The PDK used here is ASAP7 with modified .lib files: the timing, capacitance and power values were changed, while the .lef, .gds and wire RC files are unchanged. All results below are for the modified .lib, and differ from what the original PDK gives.

### src/rtl/csi_rx_packet_decoder.sv
// csi_rx_packet_decoder: CSI-2 packet header ECC check, short/long split, payload extraction with CRC-16 strip/check (optional CRC engine: CSI_RX_CRC_EN)
module csi_rx_packet_decoder #(
  parameter logic [5:0] SHORT_DT_MAX = 6'h0F
) (
  input  logic        CLK,
  input  logic        RST_N,
  input  logic        FSYNC,
  input  logic        VALID,
  input  logic [31:0] DIN,
  output logic        FS,
  output logic        FE,
  output logic        LS,
  output logic        LE,
  output logic        HDR_VALID,
  output logic [1:0]  VC,
  output logic [5:0]  DT,
  output logic [15:0] WC,
  output logic        PVALID,
  output logic [31:0] PDATA,
  output logic [3:0]  PBE,
  output logic        PLAST,
  output logic        ECC_ERR,
  output logic        CRC_ERR,
  output logic        PKT_ERR,
  output logic        BUSY
);
  typedef enum logic [1:0] {IDLE, LONG, TAIL} state_t;
  state_t state;
  logic [15:0] rem;
  logic ecc_ok;
  logic [3:0] last_be;
  logic crc_bad;

  function automatic logic [7:0] ecc_calc(input logic [23:0] d);
    ecc_calc = {2'b00, ^(d & 24'hEFFC00), ^(d & 24'hDF03F0), ^(d & 24'hB8E38E),
                ^(d & 24'h749A6D), ^(d & 24'hF2555B), ^(d & 24'hF12CB7)};
  endfunction

  assign ecc_ok = ecc_calc(DIN[23:0]) == DIN[31:24];
  assign last_be = rem >= 16'd4 ? 4'hF : (4'd1 << rem[1:0]) - 4'd1;
  assign BUSY = state != IDLE;

`ifdef CSI_RX_CRC_EN
  logic [15:0] crc, crc_pay, crc_rx;
  logic [7:0] crc_lo;
  logic one_left;
  logic [2:0] pay_n;

  function automatic logic [15:0] crc_upd(input logic [15:0] c, input logic [31:0] d, input logic [2:0] n);
    for (int k = 0; k < 4; k++)
      for (int b = 0; b < 8; b++)
        if (k < int'(n)) c = {1'b0, c[15:1]} ^ ({16{c[0] ^ d[8*k+b]}} & 16'h8408);
    crc_upd = c;
  endfunction

  assign pay_n = state != LONG ? 3'd0 : rem > 16'd4 ? 3'd4 : rem[2:0];
  assign crc_pay = crc_upd(crc, DIN, pay_n);
  assign crc_rx = state == TAIL ? (one_left ? {DIN[7:0], crc_lo} : DIN[15:0])
                                : (rem == 16'd1 ? DIN[23:8] : DIN[31:16]);
  assign crc_bad = crc_pay != crc_rx;

  // Running CRC over payload bytes plus the split-CRC bookkeeping for the TAIL word
  always_ff @(posedge CLK or negedge RST_N) begin
    if (!RST_N) begin
      crc <= 16'hFFFF;
      crc_lo <= 8'h00;
      one_left <= 1'b0;
    end else if (VALID) begin
      crc <= FSYNC ? 16'hFFFF : crc_pay;
      crc_lo <= DIN[31:24];
      one_left <= !FSYNC && state == LONG ? rem == 16'd3 : FSYNC ? 1'b0 : one_left;
    end
  end
`else
  assign crc_bad = 1'b0;
`endif

  // Packet state machine with registered strobes and payload outputs
  always_ff @(posedge CLK or negedge RST_N) begin
    if (!RST_N) begin
      state <= IDLE;
      rem <= 16'd0;
      {FS, FE, LS, LE, HDR_VALID, PVALID, PLAST, ECC_ERR, CRC_ERR, PKT_ERR} <= '0;
      VC <= '0;
      DT <= '0;
      WC <= '0;
      PDATA <= '0;
      PBE <= '0;
    end else begin
      {FS, FE, LS, LE, HDR_VALID, PVALID, PLAST, ECC_ERR, CRC_ERR, PKT_ERR} <= '0;
      if (VALID && FSYNC) begin
        PKT_ERR <= state != IDLE;
        ECC_ERR <= !ecc_ok;
        state <= IDLE;
        if (ecc_ok) begin
          HDR_VALID <= 1'b1;
          VC <= DIN[7:6];
          DT <= DIN[5:0];
          WC <= DIN[23:8];
          FS <= DIN[5:0] == 6'h00;
          FE <= DIN[5:0] == 6'h01;
          LS <= DIN[5:0] == 6'h02;
          LE <= DIN[5:0] == 6'h03;
          rem <= DIN[23:8];
          state <= DIN[5:0] <= SHORT_DT_MAX ? IDLE : DIN[23:8] == 16'd0 ? TAIL : LONG;
        end
      end else if (VALID && state == LONG) begin
        PVALID <= 1'b1;
        PDATA <= DIN;
        PBE <= last_be;
        PLAST <= rem <= 16'd4;
        CRC_ERR <= rem < 16'd3 && crc_bad;
        rem <= rem > 16'd4 ? rem - 16'd4 : 16'd0;
        state <= rem > 16'd4 ? LONG : rem >= 16'd3 ? TAIL : IDLE;
      end else if (VALID && state == TAIL) begin
        CRC_ERR <= crc_bad;
        state <= IDLE;
      end
    end
  end
endmodule
### config.mk
export PLATFORM = asap7
export DESIGN_NAME = csi_rx_packet_decoder
export DESIGN_NICKNAME = d
export VERILOG_FILES = /design/src/rtl/csi_rx_packet_decoder.sv
export SDC_FILE = /design/constraint.sdc
export NUM_CORES = 1
export LEC_CHECK = 0
export BUFFER_PORTS_ARGS = -buffer_cell BUFx2_ASAP7_75t_R
export CAP_MARGIN = 20
export CORE_ASPECT_RATIO = 0.9
export CORE_MARGIN = 2
export CORE_UTILIZATION = 40
export CORNER = TC
export DETAILED_ROUTE_END_ITERATION = 16
export GPL_TIMING_DRIVEN = 0
export HOLD_SLACK_MARGIN = 8.0
export PLACE_DENSITY = 0.65
export SYNTH_ARGS = -nofsm -noshare
export SYNTH_HDL_FRONTEND = slang
export SYNTH_SLANG_ARGS = --single-unit
export TC_NLDM_LIB_FILES = /design/modified/asap7sc7p5t_AO_RVT_TT_nldm_211120.lib /design/modified/asap7sc7p5t_INVBUF_RVT_TT_nldm_220122.lib /design/modified/asap7sc7p5t_OA_RVT_TT_nldm_211120.lib /design/modified/asap7sc7p5t_SIMPLE_RVT_TT_nldm_211120.lib /design/modified/asap7sc7p5t_SEQ_RVT_TT_nldm_220123.lib
### constraint.sdc
# times in ps, capacitances in fF
create_clock -name CLK -period 690 [get_ports CLK]
set_input_delay 138 -clock CLK [delete_from_list [all_inputs] [get_ports CLK]]
set_output_delay 138 -clock CLK [all_outputs]
set_load 0.5 [all_outputs]
### asap7_excerpts/config.mk
# Some lines of asap7/config.mk
# A value set with ?= is a default, which the design's own settings replace.
export DONT_USE_CELLS          = *x1p*_ASAP7* *xp*_ASAP7*
export DONT_USE_CELLS          += SDF* ICG*
export IO_PLACER_H             ?= M4
export IO_PLACER_V             ?= M5
export PLACE_DENSITY ?= 0.60
export MIN_ROUTING_LAYER       ?= M2
export MIN_CLK_ROUTING_LAYER   ?= M4
export MAX_ROUTING_LAYER       ?= M7
### asap7_excerpts/tech.lef
# Some lines of asap7/lef/asap7_tech_1x_201209.lef
LAYER M1
  TYPE ROUTING ;
  DIRECTION VERTICAL ;
  PITCH 0.036 ;
  WIDTH 0.018 ;
END M1
LAYER M2
  TYPE ROUTING ;
  DIRECTION HORIZONTAL ;
  WIDTH 0.018 ;
  PITCH 0.045 0.036 ;
END M2
LAYER M3
  TYPE ROUTING ;
  DIRECTION VERTICAL ;
  PITCH 0.036 ;
  WIDTH 0.018 ;
END M3
LAYER M4
  TYPE ROUTING ;
  DIRECTION HORIZONTAL ;
  PITCH 0.048 ;
  WIDTH 0.024 ;
END M4
LAYER M5
  TYPE ROUTING ;
  DIRECTION VERTICAL ;
  PITCH 0.048 ;
  WIDTH 0.024 ;
END M5
LAYER M6
  TYPE ROUTING ;
  DIRECTION HORIZONTAL ;
  PITCH 0.064 ;
  WIDTH 0.032 ;
END M6
LAYER M7
  TYPE ROUTING ;
  DIRECTION VERTICAL ;
  PITCH 0.064 ;
  WIDTH 0.032 ;
  TYPE ROUTING ;
  DIRECTION VERTICAL ;
END M7
# Some lines of asap7/lef/asap7sc7p5t_28_R_1x_220121a.lef
SITE asap7sc7p5t
  CLASS CORE ;
  SIZE 0.054 BY 0.270 ;
END asap7sc7p5t
### asap7_excerpts/setRC.tcl
# Some lines of asap7/setRC.tcl
# kohm/um and fF/um, for estimates until the routed wires are extracted.
set_layer_rc -layer M2 -resistance 4.62311E-02 -capacitance 1.84542E-01
set_layer_rc -layer M3 -resistance 3.63251E-02 -capacitance 1.53955E-01
set_layer_rc -layer M4 -resistance 2.03083E-02 -capacitance 1.89434E-01
set_layer_rc -layer M5 -resistance 1.93005E-02 -capacitance 1.71593E-01
set_layer_rc -layer M6 -resistance 1.18619E-02 -capacitance 1.76146E-01
set_layer_rc -layer M7 -resistance 1.25311E-02 -capacitance 1.47030E-01
set_wire_rc -signal -resistance 3.23151E-02 -capacitance 1.73323E-01
set_wire_rc -clock -resistance 5.13971E-02 -capacitance 1.44549E-01
### asap7_excerpts/modified/cells.lib
/* modified .lib: these are not the original PDK's values */
/* Excerpt of the modified library that the flow read. Cells: for some kinds of gate, the type with
   the most total area after synthesis (run 1). Some cells of the worst setup path after layout (run
   1) are included. Delay tables are given for some arcs of that path, cut to the rows and columns
   near its slews and loads. Where several tables fit an arc's edges, the slowest sets its delay;
   tables that set no delay on this path are left out. Further tables are examples, with their first
   few index points only. All files have the units and conditions of the first. Other cells,
   attributes and tables are omitted. */
/* /design/modified/asap7sc7p5t_AO_RVT_TT_nldm_211120.lib (modified) */
library (asap7sc7p5t_AO_RVT_TT_nldm_211120) {
  delay_model : table_lookup;
  capacitive_load_unit (1,ff);
  leakage_power_unit : "1pW";
  time_unit : "1ps";
  voltage_unit : "1V";
  nom_voltage : 0.7;
  lu_table_template (delay_template_7x7_x1) {
    variable_1 : input_net_transition;
    variable_2 : total_output_net_capacitance;
  }
  cell (AO211x2_ASAP7_75t_R) {
    area : 0.23328;
    pin (Y) {
      direction : output;
      function : "(A1 * A2) + (B) + (C)";
      timing () {
        related_pin : "B";
        timing_sense : positive_unate;
        timing_type : combinational;
        when : "(A1 * !A2 * !C)";
        cell_fall (delay_template_7x7_x1) {
          index_1 ("20, 40, 80");
          index_2 ("1.44, 2.88, 5.76");
          values ( \
            "51.8633, 58.3944, 69.2454", \
            "60.0746, 66.7348, 77.8", \
            "71.5195, 78.452, 89.737" \
          );
        }
      }
    }
    pin (A1) {
      direction : input;
      capacitance : 0.895605;
      rise_capacitance : 0.880828;
      fall_capacitance : 0.895605;
    }
    pin (A2) {
      direction : input;
      capacitance : 0.843866;
      rise_capacitance : 0.836345;
      fall_capacitance : 0.843866;
    }
    pin (B) {
      direction : input;
      capacitance : 0.811933;
      rise_capacitance : 0.798372;
      fall_capacitance : 0.811933;
    }
    pin (C) {
      direction : input;
      capacitance : 0.85127;
      rise_capacitance : 0.85127;
      fall_capacitance : 0.849466;
    }
  }
  cell (AO21x1_ASAP7_75t_R) {
    area : 0.08748;
    leakage_power () {
      value : 167.44;
    }
    pin (Y) {
      direction : output;
      function : "(A1 * A2) + (B)";
    }
    pin (A1) {
      direction : input;
      capacitance : 0.550465;
      rise_capacitance : 0.550465;
      fall_capacitance : 0.542004;
    }
    pin (A2) {
      direction : input;
      capacitance : 0.56432;
      rise_capacitance : 0.56432;
      fall_capacitance : 0.563914;
    }
    pin (B) {
      direction : input;
      capacitance : 0.56503;
      rise_capacitance : 0.558865;
      fall_capacitance : 0.56503;
    }
  }
}
/* /design/modified/asap7sc7p5t_INVBUF_RVT_TT_nldm_220122.lib (modified) */
library (asap7sc7p5t_INVBUF_RVT_TT_nldm_211120) {
  lu_table_template (delay_template_7x7_x1) {
    variable_1 : input_net_transition;
    variable_2 : total_output_net_capacitance;
  }
  power_lut_template (power_template_7x7_x1) {
    variable_1 : input_transition_time;
    variable_2 : total_output_net_capacitance;
  }
  cell (BUFx2_ASAP7_75t_R) {
    area : 0.0729;
    leakage_power () {
      value : 154.161;
    }
    pin (Y) {
      direction : output;
      function : "A";
      timing () {
        related_pin : "A";
        timing_sense : positive_unate;
        timing_type : combinational;
        cell_rise (delay_template_7x7_x1) {
          index_1 ("5, 10");
          index_2 ("5.76, 11.52");
          values ( \
            "47.2439, 67.8499", \
            "50.518, 71.0014" \
          );
        }
      }
    }
    pin (A) {
      direction : input;
      capacitance : 0.534279;
      rise_capacitance : 0.534279;
      fall_capacitance : 0.53423;
    }
  }
  cell (INVx1_ASAP7_75t_R) {
    area : 0.04374;
    leakage_power () {
      value : 119.712;
    }
    pin (Y) {
      direction : output;
      function : "!A";
      internal_power () {
        related_pin : "A";
        rise_power (power_template_7x7_x1) {
          index_1 ("5, 10");
          index_2 ("0.72, 1.44");
          values ( \
            "0.195737, 0.200859", \
            "0.187142, 0.191973" \
          );
        }
      }
    }
    pin (A) {
      direction : input;
      capacitance : 0.595131;
      rise_capacitance : 0.595131;
      fall_capacitance : 0.594861;
    }
  }
  cell (INVx3_ASAP7_75t_R) {
    area : 0.0729;
    pin (Y) {
      direction : output;
      function : "!A";
      timing () {
        related_pin : "A";
        timing_sense : negative_unate;
        timing_type : combinational;
        cell_rise (delay_template_7x7_x1) {
          index_1 ("20, 40");
          index_2 ("2.88, 5.76");
          values ( \
            "24.7219, 33.4982", \
            "33.4817, 45.4806" \
          );
        }
      }
    }
    pin (A) {
      direction : input;
      capacitance : 1.69619;
      rise_capacitance : 1.69511;
      fall_capacitance : 1.69619;
    }
  }
}
/* /design/modified/asap7sc7p5t_OA_RVT_TT_nldm_211120.lib (modified) */
library (asap7sc7p5t_OA_RVT_TT_nldm_211120) {
  lu_table_template (delay_template_7x7_x1) {
    variable_1 : input_net_transition;
    variable_2 : total_output_net_capacitance;
  }
  cell (OA21x2_ASAP7_75t_R) {
    area : 0.10206;
    leakage_power () {
      value : 280.959;
    }
    pin (Y) {
      direction : output;
      function : "(A1 * B) + (A2 * B)";
      timing () {
        related_pin : "A2";
        timing_sense : positive_unate;
        timing_type : combinational;
        cell_rise (delay_template_7x7_x1) {
          index_1 ("20, 40, 80, 160");
          index_2 ("1.44, 2.88");
          values ( \
            "36.1174, 41.456", \
            "43.8594, 49.2712", \
            "54.0315, 59.4845", \
            "67.6776, 73.434" \
          );
        }
      }
    }
    pin (A1) {
      direction : input;
      capacitance : 0.698902;
      rise_capacitance : 0.689403;
      fall_capacitance : 0.698902;
    }
    pin (A2) {
      direction : input;
      capacitance : 0.736963;
      rise_capacitance : 0.735744;
      fall_capacitance : 0.736963;
    }
    pin (B) {
      direction : input;
      capacitance : 0.721544;
      rise_capacitance : 0.721544;
      fall_capacitance : 0.71204;
    }
  }
}
/* /design/modified/asap7sc7p5t_SIMPLE_RVT_TT_nldm_211120.lib (modified) */
library (asap7sc7p5t_SIMPLE_RVT_TT_nldm_211120) {
  lu_table_template (delay_template_7x7_x1) {
    variable_1 : input_net_transition;
    variable_2 : total_output_net_capacitance;
  }
  power_lut_template (power_template_7x7_x1) {
    variable_1 : input_transition_time;
    variable_2 : total_output_net_capacitance;
  }
  cell (AND2x2_ASAP7_75t_R) {
    area : 0.08748;
    leakage_power () {
      value : 305.563;
    }
    pin (Y) {
      direction : output;
      function : "(A * B)";
      timing () {
        related_pin : "A";
        timing_sense : positive_unate;
        timing_type : combinational;
        cell_rise (delay_template_7x7_x1) {
          index_1 ("5, 10, 20");
          index_2 ("1.44, 2.88, 5.76");
          values ( \
            "30.8059, 36.4865, 46.356", \
            "32.7262, 38.3896, 48.2971", \
            "36.386, 42.0397, 51.9219" \
          );
        }
      }
    }
    pin (A) {
      direction : input;
      capacitance : 0.473659;
      rise_capacitance : 0.473659;
      fall_capacitance : 0.460701;
    }
    pin (B) {
      direction : input;
      capacitance : 0.515796;
      rise_capacitance : 0.515504;
      fall_capacitance : 0.515796;
    }
  }
  cell (NAND2x1_ASAP7_75t_R) {
    area : 0.08748;
    leakage_power () {
      value : 181.559;
    }
    pin (Y) {
      direction : output;
      function : "(!A) + (!B)";
      timing () {
        related_pin : "A";
        timing_sense : negative_unate;
        timing_type : combinational;
        cell_rise (delay_template_7x7_x1) {
          index_1 ("5, 10");
          index_2 ("0.72, 1.44");
          values ( \
            "19.3014, 24.8148", \
            "22.492, 28.1864" \
          );
        }
      }
    }
    pin (A) {
      direction : input;
      capacitance : 0.831754;
      rise_capacitance : 0.831754;
      fall_capacitance : 0.801336;
    }
    pin (B) {
      direction : input;
      capacitance : 0.831878;
      rise_capacitance : 0.830628;
      fall_capacitance : 0.831878;
    }
  }
  cell (NOR2x1_ASAP7_75t_R) {
    area : 0.08748;
    leakage_power () {
      value : 196.951;
    }
    pin (Y) {
      direction : output;
      function : "(!A * !B)";
      timing () {
        related_pin : "A";
        timing_sense : negative_unate;
        timing_type : combinational;
        cell_rise (delay_template_7x7_x1) {
          index_1 ("5, 10");
          index_2 ("0.72, 1.44");
          values ( \
            "12.5348, 16.324", \
            "14.5655, 18.3847" \
          );
        }
      }
    }
    pin (A) {
      direction : input;
      capacitance : 1.27173;
      rise_capacitance : 1.22395;
      fall_capacitance : 1.27173;
    }
    pin (B) {
      direction : input;
      capacitance : 1.29182;
      rise_capacitance : 1.29182;
      fall_capacitance : 1.28868;
    }
  }
  cell (OR2x2_ASAP7_75t_R) {
    area : 0.08748;
    leakage_power () {
      value : 198.246;
    }
    pin (Y) {
      direction : output;
      function : "(A) + (B)";
    }
    pin (A) {
      direction : input;
      capacitance : 0.450978;
      rise_capacitance : 0.440958;
      fall_capacitance : 0.450978;
    }
    pin (B) {
      direction : input;
      capacitance : 0.46348;
      rise_capacitance : 0.46348;
      fall_capacitance : 0.462408;
    }
  }
  cell (OR4x1_ASAP7_75t_R) {
    area : 0.10206;
    pin (Y) {
      direction : output;
      function : "(A) + (B) + (C) + (D)";
      timing () {
        related_pin : "D";
        timing_sense : positive_unate;
        timing_type : combinational;
        cell_fall (delay_template_7x7_x1) {
          index_1 ("5, 10, 20");
          index_2 ("1.44, 2.88");
          values ( \
            "79.0449, 91.8468", \
            "80.981, 93.781", \
            "84.6385, 97.4371" \
          );
        }
      }
    }
    pin (A) {
      direction : input;
      capacitance : 0.530596;
      rise_capacitance : 0.530596;
      fall_capacitance : 0.527323;
    }
    pin (B) {
      direction : input;
      capacitance : 0.491151;
      rise_capacitance : 0.481556;
      fall_capacitance : 0.491151;
    }
    pin (C) {
      direction : input;
      capacitance : 0.487522;
      rise_capacitance : 0.477956;
      fall_capacitance : 0.487522;
    }
    pin (D) {
      direction : input;
      capacitance : 0.504836;
      rise_capacitance : 0.493765;
      fall_capacitance : 0.504836;
    }
  }
  cell (TIEHIx1_ASAP7_75t_R) {
    area : 0.04374;
    leakage_power () {
      value : 1.58707;
    }
    pin (H) {
      direction : output;
      function : "1";
    }
  }
  cell (XNOR2x2_ASAP7_75t_R) {
    area : 0.16038;
    leakage_power () {
      value : 283.844;
    }
    pin (Y) {
      direction : output;
      function : "(A * B) + (!A * !B)";
      timing () {
        related_pin : "A";
        timing_sense : negative_unate;
        timing_type : combinational;
        when : "!B";
        cell_fall (delay_template_7x7_x1) {
          index_1 ("10, 20, 40, 80, 160");
          index_2 ("1.44, 2.88");
          values ( \
            "37.5591, 41.4079", \
            "40.8516, 44.6842", \
            "45.7923, 49.63", \
            "52.7087, 56.5319", \
            "62.3939, 66.2282" \
          );
        }
      }
      internal_power () {
        related_pin : "B";
        when : "!A";
        rise_power (power_template_7x7_x1) {
          index_1 ("5, 10, 20");
          index_2 ("1.44, 2.88");
          values ( \
            "0.773712, 0.786096", \
            "0.767457, 0.779327", \
            "0.758245, 0.770116" \
          );
        }
      }
    }
    pin (A) {
      direction : input;
      capacitance : 1.0991;
      rise_capacitance : 1.09428;
      fall_capacitance : 1.0991;
    }
    pin (B) {
      direction : input;
      capacitance : 1.06259;
      rise_capacitance : 1.06259;
      fall_capacitance : 0.94442;
    }
  }
}
/* /design/modified/asap7sc7p5t_SEQ_RVT_TT_nldm_220123.lib (modified) */
library (asap7sc7p5t_SEQ_RVT_TT_nldm_220123) {
  lu_table_template (delay_template_7x7) {
    variable_1 : input_net_transition;
    variable_2 : total_output_net_capacitance;
  }
  power_lut_template (passive_power_template_7x1) {
    variable_1 : input_transition_time;
  }
  cell (DFFASRHQNx1_ASAP7_75t_R) {
    area : 0.37908;
    leakage_power () {
      value : 600.194;
    }
    pin (QN) {
      direction : output;
      function : "IQN";
      timing () {
        related_pin : "CLK";
        timing_sense : non_unate;
        timing_type : rising_edge;
        cell_rise (delay_template_7x7) {
          index_1 ("5, 10");
          index_2 ("0.72, 1.44, 2.88");
          values ( \
            "56.9275, 62.6846, 72.1518", \
            "58.8419, 64.5971, 74.0707" \
          );
        }
      }
    }
    pin (CLK) {
      direction : input;
      capacitance : 0.462899;
      rise_capacitance : 0.462899;
      fall_capacitance : 0.461096;
      internal_power () {
        when : "(!D * !RESETN * !SETN * !QN)";
        rise_power (passive_power_template_7x1) {
          index_1 ("5, 10");
          values ( \
            "0.245653, 0.242979" \
          );
        }
      }
    }
    pin (D) {
      direction : input;
      capacitance : 0.561679;
      rise_capacitance : 0.561679;
      fall_capacitance : 0.558755;
    }
    pin (RESETN) {
      direction : input;
      capacitance : 0.73979;
      rise_capacitance : 0.73979;
      fall_capacitance : 0.737324;
    }
    pin (SETN) {
      direction : input;
      capacitance : 1.07945;
      rise_capacitance : 1.07724;
      fall_capacitance : 1.07945;
    }
    ff (IQN,IQNN) {
      clear : "!SETN";
      clocked_on : "CLK";
      next_state : "!D";
      preset : "!RESETN";
    }
  }
}
The following results are with the modified .lib, not the original.
== After elaboration in Yosys (flattened, before gate mapping) ==
Cells that the tools add are included.
Word-level totals
  bits in registers: 87
  input port bits: 36
  output and inout bits: 71
  word-level logic and storage cells: 79
Operators by class
  $add $sub $neg: 2
  $lt $le $gt $ge: 5
  eq/ne operators: 7
  shift operators: 1
  multiplexer cells: 29
  bitwise logic cells: 1
  reduce and logical (&&, ||, !) cells: 18
Operator list (count)
  24-bit XOR reduction: 6
  16-bit 2-to-1 mux: 4
  16-bit by 2-bit >= comparator with 1-bit output, second input constant: 1
  16-bit by 3-bit >= comparator with 1-bit output, second input constant: 1
  16-bit by 3-bit greater-than comparator with 1-bit output, second input constant: 1
  16-bit by 3-bit less-or-equal comparator with 1-bit output, second input constant: 1
  16-bit logical NOT: 1
  1-bit 2-to-1 mux: 16
  2-bit 2-to-1 mux: 8
  16-bit by 3-bit subtractor with 16-bit output, second input constant: 1
  6-bit by 2-bit == test with 1-bit output, second input constant: 2
  6-bit by 8-bit == test with 1-bit output: 1
  6-bit by 1-bit == test with 1-bit output, second input constant: 1
  6-bit by 4-bit less-or-equal comparator with 1-bit output, second input constant: 1
  6-bit logical NOT: 1
  2-bit AND reduction: 3
  4-bit 2-to-1 mux: 1
  2-bit nonzero test: 2
  1-bit by 2-bit left shift with 4-bit output, first input constant: 1
  4-bit by 1-bit subtractor with 4-bit output, second input constant: 1
  1-bit logical AND: 3
  3-bit nonzero test: 1
  2-bit by 1-bit == test with 1-bit output, second input constant: 1
  2-bit == test, second input constant: 1
  other kinds (3): 3

== Logic depth before layout (Yosys ltp) ==
Gate-level depths: netlist (run 1).
  depth in word-level cells: 5
  gate-level depth with buffers: 11

== Worst setup path after synthesis (run 1) ==
Ideal clock, no wire load.
  path kind: input to register
  start point: input DIN[4]
  end point: register DT[0]
  library setup time: 25.0 ps
  arrival: 618.1 ps
  setup slack: 46.9 ps
  stages: 10
  buffers on the path: 3
  cells stage by stage: BUFx2 XNOR2x2 XNOR2x2 XNOR2x1 OR4x1 AO211x2 BUFx6f INVx3 BUFx3 OA21x2
Between the ends
  word-level cells in the longest chain between the ends: 3
RTL lines
  start: declaration: RTL line 9  | input logic [31:0] DIN,
  24-bit XOR reduction (on tied branches): RTL line 36, 35
  6-bit by 8-bit == test with 1-bit output *: RTL line 39  | assign ecc_ok = ecc_calc(DIN[23:0]) == DIN[31:24];
  2-bit AND reduction (no source line) *
  end signal: assignment: RTL line 98  | DT <= DIN[5:0];
  end: declaration: RTL line 16  | output logic [5:0] DT,
Every way passes the cells marked *; elsewhere a longest branch is shown, timed or not.
A chain may end at the register's enable or synchronous reset.

== Final worst setup path (run 1) ==
  start point: input DIN[20]
  end point: register DT[5]
Same word-level chain as after synthesis.

== The excerpt's cells in the synthesized netlist (run 1) ==
Cells by type
  DFFASRHQNx1: count 87, area 32.980 µm²
  XNOR2x2: count 42, area 6.736 µm²
  INVx1: count 91, area 3.980 µm²
  AO21x1: count 45, area 3.937 µm²
  OA21x2: count 32, area 3.266 µm²
  AND2x2: count 37, area 3.237 µm²
  OR2x2: count 22, area 1.925 µm²
  BUFx2: count 16, area 1.166 µm²
  OR4x1: count 9, area 0.919 µm²
  NAND2x1: count 10, area 0.875 µm²
  NOR2x1: count 10, area 0.875 µm²
  AO211x2: count 1, area 0.233 µm²
  INVx3: count 1, area 0.073 µm²
  TIEHIx1: count 1, area 0.044 µm²
  types not in the excerpt (22): count 93, area 11.547 µm²
  total: count 497, area 71.792 µm²

== Cell delays on the worst setup path of the routed design (run 1) ==
Extracted parasitics: loads include the wires, and delays are computed at the effective capacitance, not at the whole load.
Launch
  path kind: input to register
  input arrival: 138.0 ps
Arcs
  BUFx2: pins A->Y, transitions rise->rise, wire delay to the input 0.0 ps, slew at the input 0.1 ps, fanout 6, load capacitance 7.04 fF, cell delay 47.8 ps, output arrival 185.8 ps
  XNOR2x2: pins A->Y, transitions rise->fall, wire delay to the input 2.1 ps, slew at the input 64.6 ps, fanout 2, load capacitance 2.21 fF, cell delay 52.0 ps, output arrival 239.9 ps
  XNOR2x2: pins A->Y, transitions fall->rise, wire delay to the input 0.2 ps, slew at the input 16.4 ps, fanout 1, load capacitance 1.21 fF, cell delay 33.2 ps, output arrival 273.3 ps
  XNOR2x2: pins A->Y, transitions rise->fall, wire delay to the input 0.1 ps, slew at the input 12.1 ps, fanout 1, load capacitance 1.78 fF, cell delay 39.1 ps, output arrival 312.5 ps
  XNOR2x1: pins A->Y, transitions fall->fall, wire delay to the input 0.1 ps, slew at the input 14.0 ps, fanout 1, load capacitance 0.60 fF, cell delay 21.5 ps, output arrival 334.1 ps
  OR4x1: pins D->Y, transitions fall->fall, wire delay to the input 0.0 ps, slew at the input 11.7 ps, fanout 2, load capacitance 2.51 fF, cell delay 90.9 ps, output arrival 425.1 ps
  AO211x2: pins B->Y, transitions fall->fall, wire delay to the input 0.3 ps, slew at the input 52.3 ps, fanout 5, load capacitance 4.61 fF, cell delay 76.7 ps, output arrival 502.1 ps
  BUFx6f: pins A->Y, transitions fall->fall, wire delay to the input 0.3 ps, slew at the input 43.9 ps, fanout 10, load capacitance 10.02 fF, cell delay 58.0 ps, output arrival 560.4 ps
  INVx3: pins A->Y, transitions fall->rise, wire delay to the input 3.5 ps, slew at the input 34.7 ps, fanout 4, load capacitance 3.39 fF, cell delay 33.0 ps, output arrival 596.9 ps
  BUFx3: pins A->Y, transitions rise->rise, wire delay to the input 0.3 ps, slew at the input 37.7 ps, fanout 10, load capacitance 10.08 fF, cell delay 65.7 ps, output arrival 662.9 ps
  OA21x2: pins A2->Y, transitions rise->rise, wire delay to the input 3.5 ps, slew at the input 64.4 ps, fanout 1, load capacitance 0.76 fF, cell delay 47.5 ps, output arrival 713.9 ps
End of the path
  arrival: 714.0 ps
  data required time: 793.1 ps
  setup slack: 79.1 ps

The following results are with the modified .lib, not the original.
==> flow_summary.toml, run 1 <==
[status]
status = "finished clean"

[yosys]
yosys.area_share.simple_pct = 14.7
yosys.area_share.adder_pct = 0
synth.distinct_cells = 36
async_flop_share_pct = 100
synth_comb_area_leader = "compound AO/OA/AOI/OAI gates"
syn_inst = 497
ys_seq_elements = 87
synthXorXnorAreaFrac_pct = 13.4
syn_avg_cell_area_um2 = 0.144
synth_warnings = 1
syn_area_um2 = 71.8
ys_seq_area_share_pct = 45.9
synth-main-ff-cell = "DFFASRHQNx1"
synth_compound_area_share_pct = 17.0

[sta]
fmax_mhz = 1640
finalSetupTns_ps = 0
slew_violations = 0
finalCritPeriodShare_pct = 88.5
fin_skew_ps = 9.35
worstMarginPinSlew_ps = 105
rsz0062_at_grt = "false"
final-setup-viol-count = 0
hold_viol = 0
period_needed_ps = 611
slew_headroom_pct = 67.3

[drt]
dr_wl_m3_um = 798
highest_layer = "M5"
drt_first_pass_iters = 4
vias = 5095
drtIter0Drc = 110
routed_via_density = 6.42
drt-total-wl_um = 1750
drt-m2-wl_um = 667
wl_m4_um = 207
drcViolationCount = 0
ant_nets = 0
wire_per_inst_um = 2.21

[critical_path]
critPathArrivalTime_ps = 714
cp-start-kind = "input pin"
critPathKind = "in2reg"
worstPathRequired_ps = 793
crit_fanout = 10
crit_path_end_kind = "flop"

[grt]
grt_max_degree = 40
gr-total-overflow = 0
grt_pass1_wl_um = 2680
grt_pass1_vias = 4816
gr-usage-all-layers_pct = 7.02

[floorplanning]
die_y_um = 16.7
pin_count = 107
rows = 46
die_w_um = 18.1
design.die.area_um2 = 303
core_um2 = 174
start_util_pct = 41.2

[clocking]
clkLatencyLatePin_ps = 127
root_buffer = "BUFx4"
cts_resized = 0
cts.sinks = 87
cts_hold_buffers = 0
cts_tree = "done"
htreeDepth = 3
cts.path.max_buffers = 2
post-cts-setup-buffer-count = 0
cts-buffers-inserted = 9
clkSlewWorstSetupHoldPaths_ps = 49

[final_layout]
final_net_count = 732
diodes = 0
fillers = 921
drive_gt1_share_pct = 42.1
design_area_um2 = 88.3
layout_commonest_cell = "BUFx2"
area_growth_pct = 22.9
layout_common_cells = "116 x BUFx2, 91 x INVx1, 87 x DFFASRHQNx1, 87 x TIEHIx1, 45 x AO21x1"

[power_and_ir_drop]
ir_drop_mv = 2.01
power.density_nw_per_um2 = 7020
leakage_uw = 0.107

[hold_path]
hp-class = "in2async"

[job]
maxCapViolCount = 0

[placement]
place_hpwl_um = 1370
io_buffers = 100
place.gp.congestion = 0.589
place_area_um2 = 86.3
worst paths after layout:
path	start	end	slack, ps	depth (start not counted)
max in group asynchronous	RST_N	PDATA[31]	488	3
min in group CLK	DIN[1]	LE	61	2
setup / recovery	DIN[20]	DT[5]	79	11
setup reg to reg	rem[8]	rem[12]	140	7
hold / removal	RST_N	PDATA[21]	18	1
hold reg to reg	PBE[0]	PBE[0]	79	1
final cells by class:
type	count	area [um2]	area share, %
Buffer	26	2.25	2.54
Clock buffer	13	1.66	1.88
Sequential cell	87	33.0	37.4
Inverter	92	4.05	4.59
Timing Repair Buffer	102	8.09	9.17
Tie cell	88	3.85	4.36
Clock inverter	3	0.262	0.297
Multi-Input combinational cell	290	32.4	36.7
Tap cell	92	2.68	3.04
metrics by stage:
stage | cells | total power, uW | utilization (%) | setup WS [ps] | hold slack, ps
3_3_place_gp | 775 | 520 | 49.0 | -42.1 | 76.8
5_1_grt | 793 | 646 | 50.6 | 69.5 | 9.03
2_1_floorplan | 583 | 437 | - | 46.9 | 73.7
6_report | 793 | 619 | 50.6 | 79.1 | 18.5
3_5_place_dp | 777 | 525 | 49.5 | -48.5 | 79.9
4_1_cts | 793 | 625 | 50.6 | 85.7 | 14.9
synth_stat cells (2+ instances only):
master,count,area share (%)
AND2x2,37,4.5
AND3x1,17,2.1
AND4x1,3,0.43
AND5x1,2,0.32
AO21x1,45,5.5
AO22x1,2,0.37
AO22x2,6,1.2
AO32x1,7,1.1
AOI21x1,12,1.9
AOI22x1,3,0.61
BUFx2,16,1.6
BUFx3,6,0.73
BUFx6f,3,0.61
DFFASRHQNx1,87,46
INVx1,91,5.5
NAND2x1,10,1.2
NAND3x1,2,0.45
NOR2x1,10,1.2
OA21x2,32,4.5
OAI21x1,3,0.49
OR2x2,22,2.7
OR3x1,2,0.24
OR4x1,9,1.3
OR5x1,2,0.32
XNOR2x1,10,2.4
XNOR2x2,42,9.4
XOR2x2,7,1.6
state kept, by name (all words and copies together) (netlist names):
signal     count
WC            16
LS             1
FE             1
DT             6
PDATA         32
PVALID         1
ECC_ERR        1
FS             1
rem           16
VC             2
PKT_ERR        1
LE             1
HDR_VALID      1
state          2
PLAST          1
PBE            4
metal layers:
layer / global-route usage (%) / up-vias
M6: 0 / 0
M2: 15.8 / 2815
M5: 2.19 / 0
M7: 0 / -
M1: - / 1874
M4: 3.27 / 71
M3: 13.2 / 335
logic make-up after synthesis:
logic type	after synthesis
compound gates	115
other cells	2
flops	87
simple gates	116
xor+xnor	59
buf+inv	118
critical path: stages:
cell,delay (ps)
BUFx2,48
XNOR2x2,52
XNOR2x2,33
XNOR2x2,39
XNOR2x1,22
OR4x1,91
AO211x2,77
BUFx6f,58
INVx3,33
BUFx3,66
OA21x2,48
where the power goes:
group,switching (uW),internal [uW]
Clock,52.7,49.2
Sequential,30.8,195
Combinational,114,177
(Power assumes the default switching activity.)
==> inputs of run 2 (changes only) <==
--- a/config.mk
+++ b/config.mk
@@ -7,14 +7,16 @@
 export LEC_CHECK = 0
 export BUFFER_PORTS_ARGS = -buffer_cell BUFx2_ASAP7_75t_R
 export CAP_MARGIN = 20
-export CORE_ASPECT_RATIO = 0.9
+export CELL_PAD_IN_SITES_DETAIL_PLACEMENT = 2
+export CELL_PAD_IN_SITES_GLOBAL_PLACEMENT = 2
+export CORE_ASPECT_RATIO = 1.4
 export CORE_MARGIN = 2
-export CORE_UTILIZATION = 40
+export CORE_UTILIZATION = 37
 export CORNER = TC
 export DETAILED_ROUTE_END_ITERATION = 16
 export GPL_TIMING_DRIVEN = 0
 export HOLD_SLACK_MARGIN = 8.0
-export PLACE_DENSITY = 0.65
+export PLACE_DENSITY = 0.84
 export SYNTH_ARGS = -nofsm -noshare
 export SYNTH_HDL_FRONTEND = slang
 export SYNTH_SLANG_ARGS = --single-unit
The following results are with the modified .lib, not the original.
==> run 2 against run 1 <==
  * Critical path depth stayed put
  * Register-to-register slack worse by 6 ps
  * Combinational power is 1% higher
  * Sequential share of layout area is 0.49 points lower
  * Non-clock buffer count is 1 higher
  * Sequential power hardly changed
  * Die area is 6.7% higher
  * Critical path type unchanged
  * Critical endpoint is now DT[0]
  * Largest cell class unchanged
  * Largest power group unchanged
==> flow_summary.toml, run 2 (synthesis results as in run 1) <==
[drt]
ant_nets = 0
drt_first_pass_iters = 3
wl_m4_um = 156
vias = 5211
drt-total-wl_um = 2020
routed_via_density = 6.35
drcViolationCount = 0
highest_layer = "M5"
drt-m2-wl_um = 664
dr_wl_m3_um = 1100
wire_per_inst_um = 2.46
drtIter0Drc = 94

[critical_path]
cp_cell_sequence = "BUFx2 > XNOR2x2 > XNOR2x2 > XNOR2x2 > XNOR2x1 > OR4x1 > AO211x2 > BUFx6f > INVx3 > BUFx3 > OA21x2"
crit_fanout = 10
r2r_slack_ps = 134
cp_top_family = "buffers and inverters"
endpoint = "DT[0]"
worst-path-buf-inv = 4
crit_path_end_kind = "flop"
worst_path_max_delay_cell = "OR4x1"
r2r_end = "rem[12]"
reg2reg_from = "rem[6]"
worst-path-stages = 11
slowest_delay_ps = 90
cp_common_cell = "XNOR2x2"
crit_start = "DIN[20]"
reg2reg_depth = 7
critPathArrivalTime_ps = 719
critPathKind = "in2reg"
cp-start-kind = "input pin"
worstPathRequired_ps = 795

[floorplanning]
rows = 60
die_w_um = 15.8
pin_count = 107
start_util_pct = 37.8
design.die.area_um2 = 323
die_y_um = 20.5
core_um2 = 190

[power_and_ir_drop]
power_frac_clock_pct = 17.2
power.density_nw_per_um2 = 7070
p_int_uw = 424
p_sw_share_pct = 32.8
pwr-share-comb_pct = 46.8
leakage_uw = 0.107
switchingPower_uw = 207
seqPwrFrac_pct = 35.9
ir_drop_mv = 1.61

[clocking]
clkLatencyLatePin_ps = 128
cts.sinks = 87
cts_resized = 0
htreeDepth = 3
root_buffer = "BUFx4"
clkSlewWorstSetupHoldPaths_ps = 54
cts.path.max_buffers = 2
cts_tree = "done"
cts-buffers-inserted = 9
post-cts-setup-buffer-count = 0

[sta]
fin_ws_ps = 75.8
slew_headroom_pct = 65.6
fin_skew_ps = 9.99
period_needed_ps = 614
finalCritPeriodShare_pct = 89.0
hold_slack_ps = 43.3
final-setup-viol-count = 0
hold_viol = 0
worstMarginPinSlew_ps = 110
finalSetupTns_ps = 0
slew_violations = 0
fmax_mhz = 1630
rsz0062_at_grt = "false"

[placement]
place.gp.congestion = 0.554
io_buffers = 100
place_ws_ps = -53.4
place_hpwl_um = 1610

[final_layout]
fillers = 1236
layout_commonest_cell = "BUFx2"
final_util_pct = 47.1
reg_top3 = "PDATA x32, WC x16, rem x16"
regMostFlops = "PDATA"
final_net_count = 733
diodes = 0
multiInputGateArea_um2 = 32.4
largest_reg_flops = 32
seq_area_um2 = 33.0
area_growth_pct = 24.6
layout_common_cells = "116 x BUFx2, 91 x INVx1, 87 x DFFASRHQNx1, 87 x TIEHIx1, 45 x AO21x1"
drive_gt1_share_pct = 42.1

[grt]
grt_pass1_wl_um = 3030
grt_max_degree = 42
grt_pass1_vias = 5286
gr-usage-all-layers_pct = 7.63
gr-total-overflow = 0

[job]
maxCapViolCount = 0

[hold_path]
hp-class = "in2async"

[status]
status = "finished clean"
[run 2: stage by stage]
step | instances | total power (uW) | instance area (um2)
global placement | 803 | 521 | 86.3
CTS | 820 | 637 | 89.3
floorplan | 583 | 437 | 75.6
detailed placement | 805 | 530 | 87.1
global route | 821 | 657 | 89.4
finish | 821 | 632 | 89.4
[run 2: layer usage]
metal	vias to the layer above	GRT usage [%]
M5	0	2.50
M6	0	0
M7	-	0
M2	2982	14.1
M3	265	17.7
M4	85	2.45
M1	1879	-
[run 2: worst min-delay path by stage]
stage                      start  cells after the start  endpoint
after floorplan           PBE[1]                      1    PBE[1]
after global placement    PBE[1]                      1    PBE[1]
after detailed placement  PBE[1]                      1    PBE[1]
after CTS                  RST_N                      1  PDATA[5]
after global routing       RST_N                      2  PDATA[3]
final                      RST_N                      2  PDATA[6]
[run 2: worst register-to-register path, stage by stage (launching register included)]
cell and delay [ps]:
DFFASRHQNx1 93, AND5x1 87, AND4x1 90, OR2x2 68, BUFx2 66, AOI21x1 37
AO21x1 55, AO22x2 55
[run 2: repair_timing]
action                                  4_1_cts  5_1_grt
endpoints found under the setup margin        0        0
hold buffers                                  0        1
hold endpoints to repair                      0        7
[run 2: cell type report]
cell class | instances | area share, %
tap | 120 | 3.91
sequential | 87 | 36.9
clock buffer | 12 | 1.84
buffer | 26 | 2.51
multi-input combinational | 290 | 36.3
clock inverter | 3 | 0.620
tie | 88 | 4.30
timing repair buffer | 103 | 9.13
inverter | 92 | 4.53
[run 2: power by group through the flow]
| stage | combinational [uW] | clock, uW | sequential (uW) |
|---|---|---|---|
| after detailed placement | 298 | 0 | 233 |
| after global placement | 291 | 0 | 230 |
| final | 296 | 109 | 227 |
| after floorplan | 211 | 0 | 226 |
| after CTS | 300 | 109 | 227 |
| after global routing | 312 | 114 | 230 |
==> inputs of run 3 (changes only) <==
--- a/config.mk
+++ b/config.mk
@@ -9,7 +9,6 @@
 export CAP_MARGIN = 20
 export CELL_PAD_IN_SITES_DETAIL_PLACEMENT = 2
 export CELL_PAD_IN_SITES_GLOBAL_PLACEMENT = 2
-export CORE_ASPECT_RATIO = 1.4
 export CORE_MARGIN = 2
 export CORE_UTILIZATION = 37
 export CORNER = TC
The following results are with the modified .lib, not the original.
==> run 3 against run 2 <==
  * Sequential power barely moved
  * Via count up 0.75%
  * Combinational power about the same
  * Clock-buffer cell count increased by 1
  * Routed wire length is 2.5% lower
  * Critical path depth unchanged
  * Register-to-register slack lost 2 ps
  * Highest routed layer unchanged
==> flow_summary.toml, run 3 (synthesis results as in run 1) <==
[critical_path]
cp_common_cell = "XNOR2x2"
worst_path_max_delay_cell = "OR4x1"
slowest_delay_ps = 89
crit_start = "DIN[20]"
cp_top_family = "buffers and inverters"
cp_cell_sequence = "BUFx2 > XNOR2x2 > XNOR2x2 > XNOR2x2 > XNOR2x1 > OR4x1 > AO211x2 > BUFx6f > INVx3 > BUFx3 > OA21x2"
worstPathRequired_ps = 791
critPathKind = "in2reg"
cp-start-kind = "input pin"
worst-path-buf-inv = 4
crit_path_end_kind = "flop"
crit_fanout = 10
critPathArrivalTime_ps = 714
reg2reg_from = "rem[8]"

[grt]
grt_max_degree = 42
grt_pass1_wl_um = 2970
gr-total-overflow = 0
grt_pass1_vias = 5283
gr-usage-all-layers_pct = 7.40

[clocking]
cts_resized = 0
clkLatencyLatePin_ps = 128
htreeDepth = 3
cts_tree = "done"
root_buffer = "BUFx4"
cts-buffers-inserted = 9
cts.sinks = 87
cts.path.max_buffers = 2
clkSlewWorstSetupHoldPaths_ps = 49

[sta]
hold_slack_ps = 44.6
final-setup-viol-count = 0
slew_violations = 0
slew_headroom_pct = 64.4
period_needed_ps = 612
worstMarginPinSlew_ps = 114
hold_viol = 0
fmax_mhz = 1630
fin_skew_ps = 9.90
finalCritPeriodShare_pct = 88.7
rsz0062_at_grt = "false"
finalSetupTns_ps = 0

[floorplanning]
pin_count = 107
die_w_um = 17.9
design.die.area_um2 = 321
rows = 50
die_y_um = 17.9
core_um2 = 187
start_util_pct = 38.5

[drt]
drt-m2-wl_um = 739
ant_nets = 0
vias = 5250
wire_per_inst_um = 2.46
wl_m4_um = 189
drtIter0Drc = 97
routed_via_density = 6.55
dr_wl_m3_um = 965
drt_first_pass_iters = 4
drcViolationCount = 0
drt-total-wl_um = 1970

[power_and_ir_drop]
pwr-share-comb_pct = 47.0
power_frac_clock_pct = 17.1
ir_drop_mv = 1.51
p_int_uw = 426
seqPwrFrac_pct = 35.9
power.density_nw_per_um2 = 7090
power_uw = 629
leakage_uw = 0.107
switchingPower_uw = 203
p_sw_share_pct = 32.2

[placement]
place.gp.congestion = 0.574
place_area_um2 = 86.7
io_buffers = 100
place_hpwl_um = 1560

[final_layout]
seq_area_um2 = 33.0
fillers = 1226
area_growth_pct = 23.6
drive_gt1_share_pct = 42.1
final_net_count = 733
reg_top3 = "PDATA x32, WC x16, rem x16"
layout_commonest_cell = "BUFx2"
largest_reg_flops = 32
regMostFlops = "PDATA"
multiInputGateArea_um2 = 32.4
design_area_um2 = 88.8
diodes = 0
layout_common_cells = "117 x BUFx2, 91 x INVx1, 87 x DFFASRHQNx1, 87 x TIEHIx1, 45 x AO21x1"

[job]
maxCapViolCount = 0

[hold_path]
hp-class = "in2async"

[status]
status = "finished clean"
==> run 3: per-layer routing <==
| layer | global-route usage, % | up-vias | share of wire [%] |
|---|---|---|---|
| M7 | 0 | - | 0 |
| M6 | 0 | 0 | 0 |
| M5 | 2.17 | 0 | 3.9 |
| M4 | 3.21 | 71 | 9.6 |
| M3 | 15.2 | 283 | 49 |
| M2 | 15.5 | 3020 | 37 |
| M1 | - | 1876 | - |
==> run 3: final cells by class <==
cell class,instances,share of cell area (%)
clock buffer,13,2.04
sequential,87,37.2
inverter,92,4.57
buffer,26,2.53
timing repair buffer,103,9.33
multi-input combinational,290,36.5
tap,100,3.29
clock inverter,2,0.230
tie,88,4.34
==> run 3: metrics by stage <==
step / utilization (%) / instances / setup WS [ps]
floorplan: - / 583 / 46.9
global placement: 46.0 / 783 / -45.7
detailed placement: 46.4 / 785 / -53.6
CTS: 47.6 / 801 / 80.9
global route: 47.6 / 801 / 70.1
finish: 47.6 / 801 / 77.9
==> run 3: worst paths after layout <==
kind / end / slack, ps / depth (start not counted)
setup reg to reg: rem[12] / 132 / 7
hold reg to reg: PBE[0] / 77 / 1
hold / removal: PBE[3] / 45 / 2
min in group CLK: LE / 61 / 2
max in group asynchronous: rem[3] / 522 / 3
setup / recovery: DT[5] / 78 / 11
==> run 3: timing repair <==
action / in CTS / in global routing
setup buffers: 0 / 0
hold endpoints to repair: 7 / 0
hold buffers: 1 / 0
==> run 3: power by group through the flow <==
stage / Combinational (uW) / Sequential, uW / Clock (uW)
6_report: 296 / 226 / 107
3_5_place_dp: 298 / 232 / 0
3_3_place_gp: 291 / 230 / 0
4_1_cts: 300 / 227 / 108
2_1_floorplan: 211 / 226 / 0
5_1_grt: 312 / 230 / 113
